File: src/rtl/pll_ctrl_pkg.sv
// Shared types and reset defaults for the PLL divider/lock controller.
// Latency: n/a (types and constants only).
// Backpressure: n/a.
package pll_ctrl_pkg;

  typedef enum logic [2:0] {
    ST_IDLE,
    ST_APPLY,
    ST_BLANK,
    ST_WAIT_LOCK,
    ST_RUN,
    ST_FAULT
  } pll_ctrl_state_e;

  // Dividers driven to the PLL out of reset (divide-by-one on both paths).
  localparam int unsigned DEFAULT_REFDIV = 1;
  localparam int unsigned DEFAULT_FBDIV  = 1;

endpackage

File: src/rtl/pll_ctrl_sync_2ff.sv
// Two-flop synchroniser bringing an asynchronous level into the clk domain.
// Latency: 2 clk cycles from input change to q.
// Backpressure: none; pure level synchroniser.
module pll_ctrl_sync_2ff (
  input  logic clk,
  input  logic arst_ni,
  input  logic d,
  output logic q
);

  logic meta;

  // Two back-to-back flops; first stage may go metastable, second resolves it.
  always_ff @(posedge clk or negedge arst_ni) begin
    if (!arst_ni) begin
      meta <= 1'b0;
      q    <= 1'b0;
    end else begin
      meta <= d;
      q    <= meta;
    end
  end

endmodule

File: src/rtl/pll_ctrl.sv
// Programs PLL dividers on request and gates the PLL output until lock is stable; optional PLL_CTRL_AUTO_RETRY_EN.
// Latency: dividers update on the accept edge; lock declared after 1 + BLANK_CYCLES + LOCK_STABLE_CYCLES (+2 sync) cycles.
// Backpressure: req_ready_o low while applying/blanking/waiting for lock; requests stall, never dropped.
module pll_ctrl
  import pll_ctrl_pkg::*;
#(
  parameter int unsigned REF_DIV_WIDTH       = 4,
  parameter int unsigned FB_DIV_WIDTH        = 8,
  parameter int unsigned BLANK_CYCLES        = 8,
  parameter int unsigned LOCK_STABLE_CYCLES  = 16,
  parameter int unsigned LOCK_TIMEOUT_CYCLES = 1024,
  parameter int unsigned MAX_RETRIES         = 3
) (
  input  logic                     arst_ni,
  input  logic                     clk_ref_i,
  input  logic                     req_valid_i,
  output logic                     req_ready_o,
  input  logic [REF_DIV_WIDTH-1:0] req_refdiv_i,
  input  logic [FB_DIV_WIDTH-1:0]  req_fbdiv_i,
  output logic [REF_DIV_WIDTH-1:0] refdiv_o,
  output logic [FB_DIV_WIDTH-1:0]  fbdiv_o,
  input  logic                     pll_locked_i,
  output logic                     clk_gate_en_o,
  output logic                     busy_o,
  output logic                     done_o,
  output logic                     lock_lost_o,
  output logic                     err_param_o,
  output logic                     err_timeout_o
);

  localparam int unsigned TMO_W   = $clog2(LOCK_TIMEOUT_CYCLES + 1);
  localparam int unsigned BLANK_W = $clog2(BLANK_CYCLES + 1);
  localparam int unsigned STAB_W  = $clog2(LOCK_STABLE_CYCLES + 1);

  localparam logic [TMO_W-1:0]   TMO_MAX   = TMO_W'(LOCK_TIMEOUT_CYCLES);
  localparam logic [BLANK_W-1:0] BLANK_END = BLANK_W'(BLANK_CYCLES - 1);
  localparam logic [STAB_W-1:0]  STAB_MAX  = STAB_W'(LOCK_STABLE_CYCLES);

  pll_ctrl_state_e          state_q, state_d;
  logic [REF_DIV_WIDTH-1:0] refdiv_q, refdiv_d;
  logic [FB_DIV_WIDTH-1:0]  fbdiv_q, fbdiv_d;
  logic                     gate_q, gate_d;
  logic                     done_q, done_d;
  logic                     lost_q, lost_d;
  logic                     errp_q, errp_d;
  logic                     errt_q, errt_d;
  logic [TMO_W-1:0]         tmo_q, tmo_d, tmo_inc;
  logic [BLANK_W-1:0]       blank_q, blank_d;
  logic [STAB_W-1:0]        stab_q, stab_d, stab_inc;
  logic                     lock_s;
  logic                     accept;
  logic                     req_zero;
  logic                     busy;

`ifdef PLL_CTRL_AUTO_RETRY_EN
  localparam int unsigned RTRY_W = (MAX_RETRIES > 0) ? $clog2(MAX_RETRIES + 1) : 1;
  logic [RTRY_W-1:0] retry_q, retry_d;
`endif

  pll_ctrl_sync_2ff u_lock_sync (
    .clk     (clk_ref_i),
    .arst_ni (arst_ni),
    .d       (pll_locked_i),
    .q       (lock_s)
  );

  assign busy        = (state_q == ST_APPLY) || (state_q == ST_BLANK) || (state_q == ST_WAIT_LOCK);
  assign req_ready_o = (state_q == ST_IDLE) || (state_q == ST_RUN) || (state_q == ST_FAULT);
  assign accept      = req_valid_i && req_ready_o;
  assign req_zero    = (req_refdiv_i == '0) || (req_fbdiv_i == '0);
  assign tmo_inc     = (tmo_q == TMO_MAX) ? tmo_q : tmo_q + TMO_W'(1);
  assign stab_inc    = stab_q + STAB_W'(1);

  // Next-state and next-output logic; timeout is applied after the lock path so stable lock wins a tie.
  always_comb begin
    state_d  = state_q;
    refdiv_d = refdiv_q;
    fbdiv_d  = fbdiv_q;
    gate_d   = gate_q;
    done_d   = 1'b0;
    lost_d   = 1'b0;
    errp_d   = 1'b0;
    errt_d   = errt_q;
    tmo_d    = tmo_q;
    blank_d  = blank_q;
    stab_d   = stab_q;
`ifdef PLL_CTRL_AUTO_RETRY_EN
    retry_d  = retry_q;
`endif

    case (state_q)
      ST_APPLY: begin
        tmo_d   = tmo_inc;
        blank_d = '0;
        state_d = ST_BLANK;
      end
      ST_BLANK: begin
        tmo_d = tmo_inc;
        if (blank_q == BLANK_END) begin
          stab_d  = '0;
          state_d = ST_WAIT_LOCK;
        end else begin
          blank_d = blank_q + BLANK_W'(1);
        end
      end
      ST_WAIT_LOCK: begin
        tmo_d = tmo_inc;
        if (lock_s) begin
          stab_d = stab_inc;
          if (stab_inc == STAB_MAX) begin
            state_d = ST_RUN;
            gate_d  = 1'b1;
            done_d  = 1'b1;
`ifdef PLL_CTRL_AUTO_RETRY_EN
            retry_d = '0;
`endif
          end
        end else begin
          stab_d = '0;
        end
      end
      ST_RUN: begin
        if (!lock_s) begin
          state_d = ST_WAIT_LOCK;
          gate_d  = 1'b0;
          lost_d  = 1'b1;
          tmo_d   = '0;
          stab_d  = '0;
        end
      end
      default: ;
    endcase

    if (busy && (tmo_inc == TMO_MAX) && (state_d != ST_RUN)) begin
`ifdef PLL_CTRL_AUTO_RETRY_EN
      if (retry_q < RTRY_W'(MAX_RETRIES)) begin
        state_d = ST_APPLY;
        retry_d = retry_q + RTRY_W'(1);
        tmo_d   = '0;
      end else begin
        state_d = ST_FAULT;
        errt_d  = 1'b1;
      end
`else
      state_d = ST_FAULT;
      errt_d  = 1'b1;
`endif
    end

    if (accept) begin
      if (req_zero) begin
        errp_d = 1'b1;
      end else begin
        refdiv_d = req_refdiv_i;
        fbdiv_d  = req_fbdiv_i;
        gate_d   = 1'b0;
        lost_d   = 1'b0;
        errt_d   = 1'b0;
        tmo_d    = '0;
        state_d  = ST_APPLY;
`ifdef PLL_CTRL_AUTO_RETRY_EN
        retry_d  = '0;
`endif
      end
    end
  end

  // State, divider, flag and counter registers.
  always_ff @(posedge clk_ref_i or negedge arst_ni) begin
    if (!arst_ni) begin
      state_q  <= ST_IDLE;
      refdiv_q <= REF_DIV_WIDTH'(DEFAULT_REFDIV);
      fbdiv_q  <= FB_DIV_WIDTH'(DEFAULT_FBDIV);
      gate_q   <= 1'b0;
      done_q   <= 1'b0;
      lost_q   <= 1'b0;
      errp_q   <= 1'b0;
      errt_q   <= 1'b0;
      tmo_q    <= '0;
      blank_q  <= '0;
      stab_q   <= '0;
`ifdef PLL_CTRL_AUTO_RETRY_EN
      retry_q  <= '0;
`endif
    end else begin
      state_q  <= state_d;
      refdiv_q <= refdiv_d;
      fbdiv_q  <= fbdiv_d;
      gate_q   <= gate_d;
      done_q   <= done_d;
      lost_q   <= lost_d;
      errp_q   <= errp_d;
      errt_q   <= errt_d;
      tmo_q    <= tmo_d;
      blank_q  <= blank_d;
      stab_q   <= stab_d;
`ifdef PLL_CTRL_AUTO_RETRY_EN
      retry_q  <= retry_d;
`endif
    end
  end

  assign refdiv_o      = refdiv_q;
  assign fbdiv_o       = fbdiv_q;
  assign clk_gate_en_o = gate_q;
  assign busy_o        = busy;
  assign done_o        = done_q;
  assign lock_lost_o   = lost_q;
  assign err_param_o   = errp_q;
  assign err_timeout_o = errt_q;

endmodule

File: config.mk
export PLATFORM = ihp-sg13g2
export DESIGN_NAME = pll_ctrl
export DESIGN_NICKNAME = d
export VERILOG_FILES = /design/src/rtl/pll_ctrl_pkg.sv /design/src/rtl/pll_ctrl_sync_2ff.sv /design/src/rtl/pll_ctrl.sv
export SDC_FILE = /design/constraint.sdc
export NUM_CORES = 1
export LEC_CHECK = 0
export BUFFER_PORTS_ARGS = -buffer_cell sg13g2_buf_2
export CAP_MARGIN = 20
export CORE_MARGIN = 20
export CORE_UTILIZATION = 45
export CTS_BUF_LIST = sg13g2_buf_2
export DETAILED_ROUTE_END_ITERATION = 16
export PLACE_DENSITY = 0.64
export SYNTH_ARGS = -nofsm -noshare
export SYNTH_HDL_FRONTEND = slang
export SYNTH_SLANG_ARGS = --single-unit
File: constraint.sdc
create_clock -name clk_ref_i -period 1.9 [get_ports clk_ref_i]
set_clock_uncertainty 0.15 [all_clocks]
set_input_delay 0 -clock clk_ref_i [delete_from_list [all_inputs] [get_ports clk_ref_i]]
set_output_delay 0 -clock clk_ref_i [all_outputs]
set_load 0.02 [all_outputs]
==> out/metrics.csv <==
stage;metric;value;unit
power_and_ir_drop;p_leak;262;nW
routing;routed_wl;7.34;mm
placement;placed_cell_area;4310;sq um
worst_setup_path;slowest_delay;0.27;ns
synthesis;synthXorXnorAreaFrac;1.10;%
routing;vias_per_cell;6.08;
floorplan;coreArea;8490;sq um
sta;rsz0062_at_grt;false;
grt;grt_max_degree;9;
sta;slew_viol_final;0;
routing;vias;1898;
synthesis;yosysUniqueCellTypes;29;
outcome;outcome;completed;
finish;multi_input_area;1720;sq um
synthesis;ys.flop_type;dfrbpq_1;
worst_setup_path;crit_chain;nand3_1 > or4_1 > a22oi_1 > nand4_1 > and3_1;
routing;routedWlPerCell;23.5;microns
finish;syn_to_final_growth;17.9;%
routing;drt-initial-drc-count;109;
sta;max_freq;658;MHz
grt;grt_pass1_wl;11.8;mm
synthesis;synthCells;239;
synthesis;yosys.area_share.simple;24.0;%
clock_network;clock_sinks;42;
sta;max_slew.worst_pin.slew;0.269;ns
synthesis;synth_seq_area_share;51.8;%
synthesis;netlist_area;3970;sq um
routing;firstDrtPassIters;4;
finish;postLayoutCellArea;4680;sq um
sta;slew_headroom;89.3;%
finish;fill_cells;473;
synthesis;synthTopCellsByCount;dfrbpq_1 (42), o21ai_1 (25), a21oi_1 (24), nor2_1 (18), nand2_1 (16);
sta;setup_viol;0;
placement;preCtsSetupSlack;0.409;ns
grt;use_metal2;15.1;%
worst_setup_path;cp.arrival;1.52;ns
synthesis;ys_warn_count;1;
power_and_ir_drop;p_per_area;592;nW/um^2
grt;metal4_usage;0;%
grt;overflow;0;
floorplan;fp-row-count;24;
power_and_ir_drop;ir_drop;6.79;mV
floorplan;tap-cell-count;0;
min_path;hp-class;reg -> reg;
grt;antenna_found_initial;0;
worst_setup_path;critPathKind;reg -> reg;
worst_setup_path;critPathLaunchType;register;
synthesis;yosys-top-cells-area;dfrbpq_1 (52%), o21ai_1 (5.7%), a21oi_1 (5.5%), mux2_1 (5.5%), nor2_1 (3.3%);
synthesis;synth-seq-cells;42;
synthesis;syn_nets;255;
power_and_ir_drop;power.total;2.77;mW
placement;gp_congestion;0.528;
floorplan;die_w;134;microns
placement;hpwl;5.28;mm
finish;nNetsFinal;324;
clock_network;cts_made_buffers;9;
synthesis;synth-compound-area-share;12.7;%
floorplan;die_y;134;microns
worst_setup_path;critPathRequiredTime;1.90;ns
finish;register_area;2060;sq um
floorplan;start_util;46.8;%
sta;period_share;80.0;%
synthesis;avgSynthCellArea;16.6;sq um
finish;drive_gt1_share;14.7;%
synthesis;synth_top_area_cell;dfrbpq_1;
worst_setup_path;crit_fanout;8;
sta;final.setup.tns;0;ns
grt;use_metal3;9.33;%
synthesis;yosysMostFrequentCell;dfrbpq_1;
placement;io_buffer_count;34;
sta;hold_slack;0.0503;ns
synthesis;synth_top_area_share;51.8;%
synthesis;synth_comb_area_leader;simple AND/OR/NAND/NOR gates;
synthesis;muxShareOfSynthArea;5.48;%
sta;hold_violations;0;
clock_network;clock_latency;0.26;ns
grt;grt_busiest_layer;Metal2;
worst_setup_path;cp-end-kind;register;
sta;fin_ws;0.379;ns
finish;antenna_cells;0;
floorplan;dieArea;17900;sq um
routing;ant_nets;0;
grt;grt_pass1_vias;1964;
clock_network;clk_pin_slew;0.07;ns
clock_network;clockBufferDepth;2;
floorplan;io_pins;35;
sta;drv_fanout;0;
routing;drc_errors;0;
grt;grt_use_total;5.92;%
worst_setup_path;slowest_stage;dfrbpq_1;
sta;fin_crit;1.52;ns
clock_network;tritoncts;built;
job;maxCapViolCount;0;
clock_network;h-tree-depth;3;
clock_network;root_buffer;buf_2;
-- power by group --
group	total, mW	switching (mW)	internal [mW]
sequential	1.72	0.160	1.56
clock	0.302	0.198	0.103
combinational	0.750	0.422	0.328
total	2.77	0.781	1.99
-- cell type report --
type / instances / area share [%]
clock buffer: 9 / 1.74
clock inverter: 6 / 0.698
inverter: 14 / 1.63
multi-input combinational: 171 / 36.7
sequential: 42 / 44.0
timing repair buffer: 70 / 15.3
-- logic make-up after synthesis --
| group | after synthesis |
|---|---|
| and+or+nand+nor | 102 |
| DFF | 42 |
| xor gates and xnor gates | 3 |
| buffers and inverters | 26 |
| muxes | 12 |
| AOI/OAI and AO/OA | 54 |
-- metrics by stage --
step                      utilization (%)  cells
final                                55.1    312
after global routing                 55.1    312
after CTS                            55.1    312
after detailed placement             50.7    281
after global placement               50.7    281
after floorplan                         -    239
-- what timing repair did --
item,in CTS,in global routing
gates resized for setup,0,0
setup buffers,0,0
hold buffers,16,0
endpoints found under the hold margin,33,0
-- cell usage in the layout (no fill, tap or decap), types with 9 or more instances in the layout --
cell | synthesis | layout
nor2_1 | 18 | 18
dfrbpq_1 | 42 | 42
nand3_1 | 9 | 9
nor3_1 | 14 | 14
o21ai_1 | 25 | 25
buf_2 | 2 | 44
buf_1 | 7 | 19
a21oi_1 | 24 | 24
inv_1 | 14 | 20
nand2_1 | 16 | 16
mux2_1 | 12 | 12
dlygate4sd3_1 | 0 | 16
-- worst paths after layout --
path	startpoint	end	slack, ns	depth (start not counted)
worst min register to register	u_lock_sync.meta	u_lock_sync.q	0.05	0
max in group asynchronous	arst_ni	clk_gate_en_o	0.83	5
worst max register to register	tmo_q[1]	state_q[1]	0.38	5
min in group asynchronous	arst_ni	fbdiv_o[2]	0.19	2
worst min-delay path	u_lock_sync.meta	u_lock_sync.q	0.05	0
worst max-delay path	tmo_q[1]	state_q[1]	0.38	5
-- registers in the layout, summed over array words and instances, names as in the netlist --
| name | cells |
|---|---|
| blank_q | 4 |
| lock_lost_o | 1 |
| stab_q | 5 |
| done_o | 1 |
| u_lock_sync.meta | 1 |
| clk_gate_en_o | 1 |
| fbdiv_o | 8 |
| refdiv_o | 4 |
| err_param_o | 1 |
| tmo_q | 11 |
| state_q | 3 |
| u_lock_sync.q | 1 |
| err_timeout_o | 1 |
-- per-layer routing --
| layer | wire, microns | vias to the layer above |
|---|---|---|
| Metal1 | - | 1018 |
| Metal2 | 3960 | 856 |
| Metal3 | 3300 | 24 |
| Metal4 | 89 | 0 |
| Metal5 | 0 | - |
-- critical path: cells and delay by family (launching register included) --
kind | cells | cell delay [ns]
flops | 1 | 0.27
simple gates | 4 | 0.91
compound gates | 1 | 0.09
No activity file was read; power rests on OpenSTA's default activity.
